==> config.mk <==
export PLATFORM = asap7
export DESIGN_NAME = decode_queue
export DESIGN_NICKNAME = d
export VERILOG_FILES = /design/src/rtl/decode_queue.sv
export SDC_FILE = /design/constraint.sdc
export NUM_CORES = 1
export LEC_CHECK = 0
export BUFFER_PORTS_ARGS = -buffer_cell BUFx2_ASAP7_75t_R
export CORE_MARGIN = 3
export CORE_UTILIZATION = 40
export CORNER = BC
export DETAILED_ROUTE_END_ITERATION = 6
export HOLD_SLACK_MARGIN = 15.0
export PLACE_DENSITY = 0.62
export SLEW_MARGIN = 20
export SYNTH_ARGS = -nofsm -noshare
export SYNTH_HDL_FRONTEND = slang
export SYNTH_SLANG_ARGS = --single-unit
==> constraint.sdc <==
# times in ps, capacitances in fF
create_clock -name clk -period 180 [get_ports clk]
set_input_delay 18 -clock clk [delete_from_list [all_inputs] [get_ports clk]]
set_output_delay 18 -clock clk [all_outputs]
set_load 3 [all_outputs]
==> src/rtl/decode_queue.sv <==
// decode_queue: RV32I/RV64I decoder feeding a DEPTH-entry queue of decoded instructions.
// Define ID_MEXT_EN to add M-extension decode; the default build treats funct7=0000001 as illegal.
module decode_queue #(
   parameter int unsigned XLEN  = 32,
   parameter int unsigned DEPTH = 2
) (
   input  logic            clk,
   input  logic            reset_n,
   input  logic            flush,
   input  logic            in_valid,
   output logic            in_ready,
   input  logic [31:0]     in_instr,
   input  logic [XLEN-1:0] in_pc,
   output logic            out_valid,
   input  logic            out_ready,
   output logic [XLEN-1:0] out_pc,
   output logic [6:0]      out_opcode,
   output logic [4:0]      out_op,
   output logic [4:0]      out_rs1,
   output logic [4:0]      out_rs2,
   output logic [4:0]      out_rd,
   output logic [XLEN-1:0] out_imm,
   output logic            out_ill
);

   if (XLEN != 32 && XLEN != 64) begin : g_bad_xlen
      $error("decode_queue: XLEN must be 32 or 64");
   end

   localparam bit Is64 = (XLEN == 64);
`ifdef ID_MEXT_EN
   localparam bit MExt = 1'b1;
`else
   localparam bit MExt = 1'b0;
`endif
   localparam int unsigned PW = (DEPTH > 1) ? $clog2(DEPTH) : 1;
   localparam int unsigned CW = $clog2(DEPTH + 1);
   localparam int unsigned EW = 2 * XLEN + 28;

   localparam logic [6:0] OpLui    = 7'b0110111;
   localparam logic [6:0] OpAuipc  = 7'b0010111;
   localparam logic [6:0] OpJal    = 7'b1101111;
   localparam logic [6:0] OpJalr   = 7'b1100111;
   localparam logic [6:0] OpBranch = 7'b1100011;
   localparam logic [6:0] OpLoad   = 7'b0000011;
   localparam logic [6:0] OpStore  = 7'b0100011;
   localparam logic [6:0] OpImm    = 7'b0010011;
   localparam logic [6:0] OpImm32  = 7'b0011011;
   localparam logic [6:0] OpReg    = 7'b0110011;
   localparam logic [6:0] OpReg32  = 7'b0111011;

   logic [6:0]      w_opc;
   logic [6:0]      w_f7;
   logic [2:0]      w_f3;
   logic            w_sh_zero;
   logic            w_sh_sra;
   logic            w_f7_alu;
   logic            w_f3_alt;
   logic [31:0]     w_imm_i;
   logic [31:0]     w_imm_s;
   logic [31:0]     w_imm_b;
   logic [31:0]     w_imm_j;
   logic            w_ill;
   logic            w_m;
   logic            w_alt;
   logic [4:0]      w_rs1;
   logic [4:0]      w_rs2;
   logic [4:0]      w_rd;
   logic [31:0]     w_imm32;
   logic [XLEN-1:0] w_imm;

   assign w_opc = in_instr[6:0];
   assign w_f3  = in_instr[14:12];
   assign w_f7  = in_instr[31:25];
   // RV64 shift amounts are 6 bits wide, so only instr[31:26] are function bits.
   assign w_sh_zero = Is64 ? (in_instr[31:26] == 6'b000000) : (w_f7 == 7'b0000000);
   assign w_sh_sra  = Is64 ? (in_instr[31:26] == 6'b010000) : (w_f7 == 7'b0100000);
   assign w_f7_alu  = (w_f7 == 7'b0000000) || (w_f7 == 7'b0100000);
   assign w_f3_alt  = (w_f3 == 3'b000) || (w_f3 == 3'b101);

   assign w_imm_i = {{20{in_instr[31]}}, in_instr[31:20]};
   assign w_imm_s = {{20{in_instr[31]}}, in_instr[31:25], in_instr[11:7]};
   assign w_imm_b = {{20{in_instr[31]}}, in_instr[7], in_instr[30:25], in_instr[11:8], 1'b0};
   assign w_imm_j = {{12{in_instr[31]}}, in_instr[19:12], in_instr[20], in_instr[30:21], 1'b0};

   always_comb begin
      w_ill   = 1'b0;
      w_m     = 1'b0;
      w_alt   = 1'b0;
      w_rs1   = in_instr[19:15];
      w_rs2   = 5'd0;
      w_rd    = in_instr[11:7];
      w_imm32 = 32'd0;
      case (w_opc)
         OpLui, OpAuipc: begin
            w_rs1   = 5'd0;
            w_imm32 = {in_instr[31:12], 12'h000};
         end
         OpJal: begin
            w_rs1   = 5'd0;
            w_imm32 = w_imm_j;
         end
         OpJalr: begin
            w_imm32 = w_imm_i;
            w_ill   = (w_f3 != 3'b000);
         end
         OpBranch: begin
            w_imm32 = w_imm_b;
            w_rs2   = in_instr[24:20];
            w_rd    = 5'd0;
            w_ill   = (w_f3[2:1] == 2'b01);
         end
         OpLoad: begin
            w_imm32 = w_imm_i;
            w_ill   = Is64 ? (w_f3 == 3'b111) : ((w_f3 == 3'b011) || (w_f3[2:1] == 2'b11));
         end
         OpStore: begin
            w_imm32 = w_imm_s;
            w_rs2   = in_instr[24:20];
            w_rd    = 5'd0;
            w_ill   = Is64 ? (w_f3 > 3'b011) : (w_f3 > 3'b010);
         end
         OpImm: begin
            w_imm32 = w_imm_i;
            if (w_f3 == 3'b101) w_alt = in_instr[30];
            if (w_f3 == 3'b001) w_ill = !w_sh_zero;
            else if (w_f3 == 3'b101) w_ill = !(w_sh_zero || w_sh_sra);
         end
         OpImm32: begin
            w_imm32 = w_imm_i;
            if (w_f3 == 3'b101) w_alt = in_instr[30];
            case (w_f3)
               3'b000:  w_ill = !Is64;
               3'b001:  w_ill = !Is64 || (w_f7 != 7'b0000000);
               3'b101:  w_ill = !Is64 || !w_f7_alu;
               default: w_ill = 1'b1;
            endcase
         end
         OpReg: begin
            w_rs2 = in_instr[24:20];
            if (w_f3_alt) w_alt = in_instr[30];
            if (MExt && w_f7 == 7'b0000001) w_m = 1'b1;
            else if (w_f3_alt) w_ill = !w_f7_alu;
            else w_ill = (w_f7 != 7'b0000000);
         end
         OpReg32: begin
            w_rs2 = in_instr[24:20];
            if (w_f3_alt) w_alt = in_instr[30];
            if (!Is64) w_ill = 1'b1;
            else if (MExt && w_f7 == 7'b0000001 && (w_f3 == 3'b000 || w_f3[2])) w_m = 1'b1;
            else if (w_f3_alt) w_ill = !w_f7_alu;
            else if (w_f3 == 3'b001) w_ill = (w_f7 != 7'b0000000);
            else w_ill = 1'b1;
         end
         default: w_ill = 1'b1;
      endcase
   end

   assign w_imm = XLEN'($signed(w_imm32));

   logic [EW-1:0] r_mem [DEPTH];
   logic [PW-1:0] r_head;
   logic [PW-1:0] r_tail;
   logic [CW-1:0] r_count;
   logic          w_push;
   logic          w_pop;
   logic [EW-1:0] w_head;

   function automatic logic [PW-1:0] next_ptr(input logic [PW-1:0] p);
      return (p == PW'(DEPTH - 1)) ? '0 : p + PW'(1);
   endfunction

   assign in_ready  = (r_count < CW'(DEPTH));
   assign out_valid = (r_count != '0);
   assign w_push    = in_valid && in_ready && !flush;
   assign w_pop     = out_valid && out_ready && !flush;

   always_ff @(posedge clk) begin
      if (!reset_n || flush) begin
         r_head  <= '0;
         r_tail  <= '0;
         r_count <= '0;
      end else begin
         if (w_push) r_tail <= next_ptr(r_tail);
         if (w_pop) r_head <= next_ptr(r_head);
         if (w_push && !w_pop) r_count <= r_count + CW'(1);
         else if (w_pop && !w_push) r_count <= r_count - CW'(1);
      end
   end

   always_ff @(posedge clk) begin
      if (w_push && reset_n) begin
         r_mem[r_tail] <= {in_pc, w_opc, w_m, w_alt, w_f3, w_rs1, w_rs2, w_rd, w_imm, w_ill};
      end
   end

   // Data outputs read as zero whenever the queue is empty.
   assign w_head = out_valid ? r_mem[r_head] : '0;
   assign {out_pc, out_opcode, out_op, out_rs1, out_rs2, out_rd, out_imm, out_ill} = w_head;

endmodule

; After elaboration in Yosys (flattened, before gate mapping)
; Memory sizes are Yosys's and may differ from the RTL's. A register that Yosys moved wholly into a read port is not among the register bits.
; Cells that the tools add are included.
[word_totals]
regBits = 4
ramBits = 182
inputBits = 69
out_inout_bits = 94
elab_cells = 77
mem_count = 1
[classes]
add_sub_neg = 4
order_cmp = 2
eq_ne = 17
mux = 20
reduce_logical = 30
[mem_list]
columns = name, words, width, rd, rd_clocked_by_memory_dff, write_ports, line
row1 = r_mem, 2, 91, 1, 1, 1, 161  ; logic [EW-1:0] r_mem [DEPTH];
[op_table]
columns = operator, n
row1 = $pmux 32 s5, 1
row2 = $mux 92, 1
row3 = $eq 7x6->1 const B, 5
row4 = $eq 7x5->1 const B, 3
row5 = $eq 7x7->1 const B, 3
row6 = $mux 5, 3
row7 = $mux 1, 11
row8 = $reduce_or 2->1, 4
row9 = $reduce_or 4->1, 2
row10 = $eq 7x2->1 const B, 1
row11 = $logic_and 1x1->1, 7
row12 = $logic_not 7->1, 1
row13 = $pmux 1 s7, 1
row14 = $reduce_bool 7->1, 1
row15 = $logic_not 1->1, 6
row16 = $logic_or 1x1->1, 4
row17 = $mux 2, 2
row18 = $reduce_bool 2->1, 2
row19 = $eq 3x1->1 const B, 1
row20 = $eq 3x2->1 const B, 1
row21 = $eq 3x3->1 const B, 1
row22 = $gt 3x2->1 const B, 1
row23 = $logic_not 3->1, 1
row24 = $reduce_bool 3->1, 1
row25 = other kinds (8), 9

; Logic depth before layout (Yosys ltp)
; Gate-level depths: netlist of run 1.
[depth]
word_depth = 7
mapped_depth = 7

; Least setup slack after synthesis of run 1
; OpenSTA, ideal clock, no wires.
[synth_path]
path_type = register to register
start = register r_count[1]
end = memory r_mem[0][38] in the netlist's numbering
arrival_ps = 174.5
slack_ps = -9.6
path_stages_with_launch = 7
synth_period_minus_slack_ps = 189.6
path_cell_list = DFFHQNx1 -> AND2x2 -> AND3x1 -> BUFx3 -> BUFx2 -> AND3x1 -> AO21x2
[synth_via]
elab_chain_len = 6
[synth_lines]
columns = item, line
row1 = "start, declared", 164  ; logic [CW-1:0] r_count;
row2 = "start signal, assigned", 186  ; if (w_push && !w_pop) r_count <= r_count + CW'(1);
row3 = "start signal, assigned", 187  ; else if (w_pop && !w_push) r_count <= r_count - CW'(1);
row4 = $lt 2x2->1, 173  ; assign in_ready = (r_count < CW'(DEPTH));
row5 = $logic_and 1x1->1 (2 in series), 175  ; assign w_push = in_valid && in_ready && !flush;
row6 = $logic_and 1x1->1, 192  ; if (w_push && reset_n) begin
row7 = $mux 1, 192
row8 = $mux 1 (implied by the code), 193  ; r_mem[r_tail] <= {in_pc, w_opc, w_m, w_alt, w_f3, w_rs1, w_rs2, w_rd, w_imm, w_ill};
row9 = "end, declared", 161
; No other way between the ends.

==> metrics.csv, run 1 <==
metric;value;unit
status;finished, violations left;
failing checks;negative setup slack;
WL M4;452;um
worst slack, placed;0.0737;ps
flops & latches, synth;187;
crit path max fanout;16;
WP data required;162;ps
Critical Path Most Common Cell;BUFx12f;
count leader, synth;DFFHQNx1;
worst-skew pair later-pin latency;65;ps
RR Endpoint;r_mem[0][16];
Async S/R FF share, synth;0;
largest family of logic cells by synthesized area;compound AO/OA/AOI/OAI gates;
crit path max-delay cell type;DFFHQNx3;
synthesized area per cell;0.124;um^2
final setup TNS;-5055;ps
HP Start;in_instr[2];
top_reg_cell synth;DFFHQNx1;
M2 Routed Length;1500;um
Synthesized Nets;1123;
worst r2r src;r_count[1];
Total GRT Usage;0.0749;
First DRT Iteration DRCs;268;
DP Wirelength;2400;um
Max Clk Rate;4190;MHz
Simple-Gate Fraction of Synth Area;0.235;
xor/xnor share of the synthesized area;0.00369;
share of cells above drive strength 1;0.545;
Compound-Gate Fraction of Synth Area;0.248;
crit path kind;flip-flop to primary output;
total CTS buffers;17;
drc violations;0;
die height;24.1;um
largest net degree at the start of global routing;39;
setup violators final;96;
CP cell instances;BUFx12f, BUFx12f, NAND2x1, OA211x2, BUFx6f;
Max-Cap Viols;0;
data arrival time of the critical path;221;ps
Port Buf Inserts;161;
Adder-Cell Fraction of Synth Area;0;
Core Area;316;um^2
Mapped Cells;1054;
vias;11300;
Peak supply drop;10400;uV
Post-Syn Area;130;um^2
CTS root buffer;BUFx4;
Synth area leader;DFFHQNx1;
Via density;6.81;
fraction of the yosys area taken by sequential cells;0.418;
CTS Sinks;187;
Leakage Power;0.143;uW
yosys warns;1;
total gr overflow;0;
M3 WL;1750;um
Die ar.;579;um^2
I/O pin cnt;163;
Synth area leaders;DFFHQNx1 (42%), AO21x1 (9.5%), OA211x2 (9.0%);
Antenna Violating Nets Remaining;0;
Tmin final;239;ps
reg2reg setup slack;-3;ps
Pwr per Cell Area;25600;mW/mm^2
CTS tree;done;
actual slew at the worst max-slew pin;66.4;ps
final net count;1591;
max_slew headroom;0.793;
reg2reg path depth;7;
fin. max-slew vios;0;
Initial Utilization;0.413;
Final WS setup;-58.9;ps
WL per Instance;2.35;um
# rows;65;
slowest stage delay, CP;58;ps
clock skew;4.36;ps
hold depth;5;
vias in the first global route;9879;
RSZ-0062 raised after global routing;yes;
first-pass GRT wire length;5520;um
Hold Crit Class;input pin to flip-flop;
worst hold endpoint;r_mem[0][54];
filler cell count;1575;
Tcrit/Tclk final;1.33;
Reg clk slew, reported paths;16;ps
maximum buffer depth of the clock tree;2;
Area Growth Syn to Fin;45.0;%
Cell variety after synth;38;
CTS H-tree depth;4;
Commonest cells post-synth;DFFHQNx1 (187), AO21x1 (141), NAND2x1 (134);
Die X;24.1;um
Crit. End Element;primary output;
RePlAce Congestion;0.572;
CP Launch Type;flip-flop;
final wirelength;3910;um
Detailed Routing Iterations Pass 1;4;
Ant. Diodes;0;
final hold slack;16.7;ps
Synth top area share;0.418;
Hold Fails Final Rpt;0;
==> cells in the final DEF, fill, tap and decap left out, types with 2 or more instances in the layout <==
master,synthesis,final
AO21x1,141,141
BUFx16f,0,4
OA211x2,101,101
XOR2x2,2,2
CKINVDCx6p67,0,4
BUFx12f,0,19
AO32x1,2,2
INVx1,117,117
BUFx4f,5,6
BUFx2,65,360
OA21x2,42,42
BUFx24,0,4
OR3x2,8,10
BUFx3,10,30
BUFx6f,7,115
AO221x1,8,8
AND2x2,65,64
DFFHQNx1,187,184
AND3x1,51,49
NAND2x2,0,18
NOR2x1,59,57
AND2x4,1,2
AND3x4,0,3
OR5x1,2,2
NOR2x2,2,4
DFFHQNx2,0,2
AND5x1,2,2
AO21x2,11,11
AOI21x1,3,3
BUFx10,0,16
AND4x1,6,6
OR2x2,2,2
NAND2x1,134,116
OR3x1,9,7
INVx5,0,3
==> where the power goes <==
part           switching, uW  internal [uW]
clock                    692            783
combinational            454            685
sequential               186           2040
total                   1330           3500
==> worst max path at each step <==
stage	slack, ps	depth (start not counted)	to
2_1_floorplan	2	6	r_mem[1][22]
3_3_place_gp	-0.04	6	r_mem[1][28]
3_5_place_dp	0.07	6	r_mem[0][24]
4_1_cts	-59	5	out_opcode[1]
5_1_grt	-67	5	out_imm[11]
6_report	-59	5	out_pc[22]
==> area by class of cell <==
class / instances / area [um^2] / area share
timing repair buffer: 535 / 53.4 / 0.282
multi-input combinational: 662 / 65.1 / 0.345
tie: 1 / 0.0437 / 0.000231
tap: 130 / 3.79 / 0.0201
clock buffer: 21 / 4.59 / 0.0243
sequential: 187 / 54.6 / 0.289
clock inverter: 11 / 2.36 / 0.0125
inverter: 118 / 5.18 / 0.0274
==> logic make-up after synthesis <==
kind of cell,Yosys count
and+or+nand+nor,344
AOI/OAI and AO/OA,314
buffers and inverters,205
DFF,187
xor gates and xnor gates,3
other,1
==> worst max-delay path: cells and delay by family, from the launching register on <==
family | cells | cell delay [ps]
DFF | 1 | 58
buffers and inverters | 3 | 53
AOI/OAI and AO/OA | 1 | 28
and+or+nand+nor | 1 | 7
==> stage by stage <==
stage                     instance area, um^2   util  total power (uW)  std cells
final                                     189  0.599              4840       1665
after global routing                      189  0.599              4960       1665
after CTS                                 181  0.572              4760       1626
after detailed placement                  146  0.463              3130       1314
after global placement                    146  0.463              3130       1314
after floorplan                           131      -              2970       1054
==> metal layers <==
layer | track usage | share of wire
M2 | 0.164 | 0.38
M3 | 0.139 | 0.45
M4 | 0.0326 | 0.12
M5 | 0.0309 | 0.052
M6 | 0 | 0.00026
M7 | 0 | 0
==> flip-flops by register name, indices dropped and copies added (netlist names), named ones only <==
name	count
r_mem	182
r_count	2
r_tail	1
r_head	1
==> repair_timing <==
item | 4_1_cts | 5_1_grt
hold buffers | 272 | 15
pin swaps | 25 | 34
endpoints found under the hold margin | 187 | 21
setup buffers | 2 | 12
cloned | 6 | 12
endpoints found under the setup margin | 92 | 198
resized for setup | 176 | 101
Note: power is estimated with default switching activity, not from simulation.
==> run 2, diff against run 1 <==
CTS_BUF_LIST = BUFx2_ASAP7_75t_R   (was unset)
CTS_CLUSTER_SIZE = 16   (was unset)
==> metrics.csv, run 2 (synthesis results as in run 1) <==
metric;value;unit;change
status;finished, violations left;;unchanged
failing checks;negative setup slack;;unchanged
Final WS setup;-72.7;ps;was -58.9 ps
WL M4;457;um;was 452 um
WP data required;162;ps;about the same
most common library cell in the layout ignoring fill and taps;BUFx2;;unchanged
CTS H-tree depth;4;;unchanged
Port Buf Inserts;161;;unchanged
Area Growth Syn to Fin;48.4;%;was 45.0%
max reg flops;182;;unchanged
Via density;6.88;;was 6.81
largest net degree at the start of global routing;39;;unchanged
worst r2r src;r_count[1];;unchanged
Detailed Routing Iterations Pass 1;4;;unchanged
Peak supply drop;7420;uV;was 10400 uV
RSZ-0062 raised after global routing;yes;;unchanged
M3 WL;1910;um;was 1750 um
Leakage Power;0.146;uW;was 0.143 uW
worst hold endpoint;r_mem[0][59];;was r_mem[0][54]
total gr overflow;0;;unchanged
Tcrit/Tclk final;1.40;;was 1.33
crit path max fanout;8;;was 16
# rows;65;;unchanged
crit path kind;flip-flop to primary output;;unchanged
Max Clk Rate;3960;MHz;was 4190 MHz
RePlAce Congestion;0.572;;unchanged
Core Area;316;um^2;unchanged
Regs by FF count;r_mem (182), r_count (2);;unchanged
data arrival time of the critical path;235;ps;was 221 ps
worst-skew pair later-pin latency;67;ps;was 65 ps
Ant. Diodes;0;;unchanged
Antenna Violating Nets Remaining;0;;unchanged
M2 Routed Length;1550;um;was 1500 um
clock skew;6.56;ps;was 4.36 ps
Tmin final;253;ps;was 239 ps
total power;4320;uW;was 4840 uW
CTS tree;done;;unchanged
DP Wirelength;2400;um;unchanged
maximum buffer depth of the clock tree;2;;unchanged
WL per Instance;2.40;um;was 2.35 um
Reg clk slew, reported paths;42;ps;was 16 ps
die height;24.1;um;unchanged
Hold Crit Class;input pin to flip-flop;;unchanged
hold depth;7;;was 5
I/O pin cnt;163;;unchanged
vias;11900;;was 11300
final non-filler cell total;1723;;was 1665
Die X;24.1;um;unchanged
final wirelength;4140;um;was 3910 um
total CTS buffers;17;;unchanged
Hold Fails Final Rpt;0;;unchanged
worst slack, placed;0.0737;ps;unchanged
reg2reg path depth;8;;was 7
Max-Cap Viols;0;;unchanged
first-pass GRT wire length;5280;um;was 5520 um
CTS Sinks;187;;unchanged
fin. max-slew vios;0;;unchanged
CP Launch Type;flip-flop;;unchanged
drc violations;0;;unchanged
CTS root buffer;BUFx2;;was BUFx4
fin util;0.613;;was 0.599
RR Endpoint;r_mem[0][74];;was r_mem[0][16]
actual slew at the worst max-slew pin;67.5;ps;was 66.4 ps
final net count;1649;;was 1591
vias in the first global route;9631;;was 9879
placed insts;1314;;unchanged
Die ar.;579;um^2;unchanged
First DRT Iteration DRCs;336;;was 268
most frequent cells in the layout;BUFx2 (439), DFFHQNx1 (183), AO21x1 (141);;was BUFx2 (360), DFFHQNx1 (184), AO21x1 (141)
Largest Register;r_mem;;unchanged
setup violators final;210;;was 96
max_slew headroom;0.789;;was 0.793
HP Start;in_pc[0];;was in_instr[2]
Crit. End Element;primary output;;unchanged
Pwr per Cell Area;22300;mW/mm^2;was 25600 mW/mm^2
Initial Utilization;0.413;;unchanged
share of cells above drive strength 1;0.594;;was 0.545
reg2reg setup slack;-14;ps;was -3 ps
Total GRT Usage;0.0714;;was 0.0749
==> run 2: where the power goes <==
| group | switching [uW] | total, uW | internal, uW |
|---|---|---|---|
| registers | 217 | 2250 | 2030 |
| logic | 471 | 1200 | 729 |
| clock network | 660 | 876 | 216 |
| total | 1350 | 4320 | 2980 |
==> run 2: what timing repair did <==
| item | 4_1_cts | 5_1_grt |
|---|---|---|
| endpoints found under the setup margin | 92 | 236 |
| cloned | 0 | 36 |
| endpoints found under the hold margin | 187 | 65 |
| pin swaps | 4 | 53 |
| hold buffers | 271 | 53 |
| gates resized for setup | 24 | 278 |
| setup buffers | 2 | 18 |
==> run 2: worst max-delay path by stage <==
stage,endpoint,slack (ps),cells after the start
finish,out_pc[16],-73,5
global route,out_pc[16],-85,5
CTS,out_rd[2],-67,5
detailed placement,r_mem[0][24],0.07,6
global placement,r_mem[1][28],-0.04,6
floorplan,r_mem[1][22],2,6
==> run 2: worst max-delay path, stage by stage, from the launching register on <==
cell and delay, ps:
DFFHQNx3 68, BUFx12f 21, BUFx12f 20, NAND2x2 9, OA211x2 23, BUFx6f 14
==> run 2: area by class of cell <==
class | count | area (um^2)
repair buffers | 592 | 57.7
multi-input cells | 663 | 68.2
inverters | 118 | 5.18
clock buffers | 17 | 1.24
fillers | 1538 | 122
well taps | 130 | 3.79
flip-flops and latches | 187 | 54.6
clock inverters | 15 | 2.65
tie cells | 1 | 0.0437
==> run 2: per-layer routing <==
| metal | vias up | GRT usage | share of wire |
|---|---|---|---|
| M7 | - | 0 | 0 |
| M6 | 0 | 0 | 0.00024 |
| M5 | 2 | 0.0300 | 0.051 |
| M4 | 134 | 0.0302 | 0.11 |
| M3 | 761 | 0.131 | 0.46 |
| M2 | 6399 | 0.159 | 0.38 |
| M1 | 4560 | - | - |
==> run 2: through the flow <==
stage	TNS, ps	area [um^2]	hold WS, ps
after detailed placement	0	146	34.8
after CTS	-5825	171	-22.5
final	-6459	193	20.8
after global placement	-0.0674	146	34.7
after global routing	-8010	193	15.8
after floorplan	0	131	21.6
==> run 3, diff against run 2 <==
CORE_ASPECT_RATIO = 2   (was unset)
==> metrics.csv, run 3 (synthesis results as in run 1) <==
metric;value;unit;change
crit path kind;flip-flop to primary output;;unchanged
Sw Pwr;1260;uW;was 1350 uW
final wirelength;4240;um;was 4140 um
data arrival time of the critical path;229;ps;was 235 ps
CP delay by family, top;flip-flops;;unchanged
crit path max fanout;9;;was 8
first-pass GRT wire length;5740;um;was 5280 um
Total GRT Usage;0.0771;;was 0.0714
Via density;6.54;;was 6.88
most frequent cells in the layout;BUFx2 (424), DFFHQNx1 (185), AO21x1 (141);;was BUFx2 (439), DFFHQNx1 (183), AO21x1 (141)
worst-skew pair later-pin latency;65;ps;was 67 ps
RePlAce Congestion;0.557;;was 0.572
Hold Fails Final Rpt;0;;unchanged
CTS root buffer;BUFx2;;unchanged
total CTS buffers;17;;unchanged
Largest Register;r_mem;;unchanged
clock skew;4.03;ps;was 6.56 ps
actual slew at the worst max-slew pin;64.0;ps;was 67.5 ps
Leakage Power;0.146;uW;about the same
final hold slack;21.8;ps;was 20.8 ps
Area Growth Syn to Fin;48.4;%;about the same
reg2reg path depth;7;;was 8
Die X;18.8;um;was 24.1 um
Tcrit/Tclk final;1.37;;was 1.40
maximum buffer depth of the clock tree;2;;unchanged
RSZ-0062 raised after global routing;yes;;unchanged
Die ar.;592;um^2;was 579 um^2
vias in the first global route;10500;;was 9631
drc violations;0;;unchanged
max reg flops;182;;unchanged
Hold Crit Class;input pin to flip-flop;;unchanged
Tmin final;247;ps;was 253 ps
Pwr per Cell Area;21600;mW/mm^2;was 22300 mW/mm^2
HP Start;in_instr[26];;was in_pc[0]
max_slew headroom;0.800;;was 0.789
worst r2r src;r_count[1];;unchanged
Seq pwr share;0.532;;was 0.520
die height;31.5;um;was 24.1 um
I/O pin cnt;163;;unchanged
CTS tree;done;;unchanged
Core Area;319;um^2;was 316 um^2
hold depth;7;;unchanged
CP Depth;5;;unchanged
Gate power share;0.278;;about the same
Crit. End Element;primary output;;unchanged
Final WS setup;-66.7;ps;was -72.7 ps
final net count;1656;;was 1649
vias;11700;;was 11900
CTS H-tree depth;4;;unchanged
fin. max-slew vios;0;;unchanged
share of cells above drive strength 1;0.570;;was 0.594
WP data required;162;ps;about the same
Port Buf Inserts;161;;unchanged
CP cell instances;BUFx6f, BUFx3, NAND2x1, OA211x2, BUFx2;;was BUFx12f, BUFx12f, NAND2x2, OA211x2, BUFx6f
total gr overflow;0;;unchanged
CP Launch Type;flip-flop;;unchanged
Peak supply drop;6800;uV;was 7420 uV
Switching Share;0.303;;was 0.312
Max-Cap Viols;0;;unchanged
most common library cell in the layout ignoring fill and taps;BUFx2;;unchanged
Initial Utilization;0.409;;was 0.413
WL per Instance;2.37;um;was 2.40 um
Ant. Diodes;0;;unchanged
worst hold endpoint;r_mem[1][7];;was r_mem[0][59]
Clk pwr share;0.190;;was 0.203
Antenna Violating Nets Remaining;0;;unchanged
CTS Sinks;187;;unchanged
Regs by FF count;r_mem (182), r_count (2);;unchanged
internal power;2910;uW;was 2980 uW
reg2reg setup slack;-22;ps;was -14 ps
DP Wirelength;2560;um;was 2400 um
failing checks;negative setup slack;;unchanged
Buffers & Inverters on Critical Path;3;;unchanged
slowest stage delay, CP;64;ps;was 68 ps
largest net degree at the start of global routing;38;;was 39
status;finished, violations left;;unchanged
RR Endpoint;r_mem[0][18];;was r_mem[0][74]
setup violators final;270;;was 210
Detailed Routing Iterations Pass 1;4;;unchanged
First DRT Iteration DRCs;237;;was 336
Reg clk slew, reported paths;36;ps;was 42 ps
crit path max-delay cell type;DFFHQNx3;;unchanged
# rows;93;;was 65
Max Clk Rate;4050;MHz;was 3960 MHz
total power;4170;uW;was 4320 uW
run 3: changes by cell type in the layout (fill, tap and decap cells not counted), sizes merged:
| cell | change |
|---|---|
| BUF | +6 |
| AND3 | +3 |
| CKINVDC | -3 |
| INV | +1 |
| NAND2 | -1 |
run 3: worst max-delay path by stage:
stage,start,endpoint,slack (ps)
floorplan,r_count[1],r_mem[1][22],2
global placement,in_instr[6],r_mem[1][30],0.7
detailed placement,in_instr[6],r_mem[1][30],-0.2
CTS,r_count[1],out_imm[9],-68
global route,r_count[1],out_rs1[4],-79
finish,flip-flop,out_pc[10],-67
run 3: per-layer routing:
| layer | routed length (um) | GRT usage | up-vias |
|---|---|---|---|
| M1 | - | - | 4578 |
| M2 | 1420 | 0.149 | 6340 |
| M3 | 2180 | 0.163 | 646 |
| M4 | 466 | 0.0376 | 110 |
| M5 | 171 | 0.0248 | 2 |
| M6 | 0 | 0 | 0 |
| M7 | 0 | 0 | - |
run 3: worst reg2reg max path, stage by stage, from the launching register on:
cell      delay, ps
DFFHQNx2         49
BUFx3            17
BUFx6f           12
AND2x4           18
BUFx6f           18
AND3x4           21
OA211x2          40
OR3x2            29
run 3: final cells by class:
class | count | area (um^2)
tie | 1 | 0.0437
multi-input combinational | 665 | 67.7
sequential | 187 | 54.6
clock inverter | 13 | 1.56
timing repair buffer | 597 | 57.8
tap | 186 | 5.42
inverter | 118 | 5.18
fill | 1575 | 125
clock buffer | 18 | 1.31
run 3: metrics by stage:
| stage | area (um^2) | utilization | setup WS, ps | std cells | setup TNS, ps |
|---|---|---|---|---|---|
| 6_report | 194 | 0.607 | -66.7 | 1785 | -7889 |
| 5_1_grt | 194 | 0.607 | -79.2 | 1785 | -10159 |
| 4_1_cts | 180 | 0.564 | -67.5 | 1718 | -5961 |
| 3_5_place_dp | 149 | 0.467 | -0.152 | 1382 | -0.152 |
| 3_3_place_gp | 149 | 0.467 | 0.746 | 1382 | 0 |
| 2_1_floorplan | 131 | - | 1.90 | 1054 | 0 |
run 3: power by group through the flow:
stage | Clock, uW | Combinational (uW) | Sequential (uW)
6_report | 791 | 1160 | 2220
5_1_grt | 834 | 1210 | 2240
4_1_cts | 796 | 1070 | 2200
3_5_place_dp | 0 | 882 | 2260
3_3_place_gp | 0 | 876 | 2260
2_1_floorplan | 0 | 726 | 2250
run 3: timing repair:
action                     in CTS  in global routing
cloned                          8                 32
hold endpoints to repair      187                 39
setup endpoints to repair      92                195
pin swaps                      15                 22
setup buffers                   9                 19
hold buffers                  288                 20
resized for setup             144                122
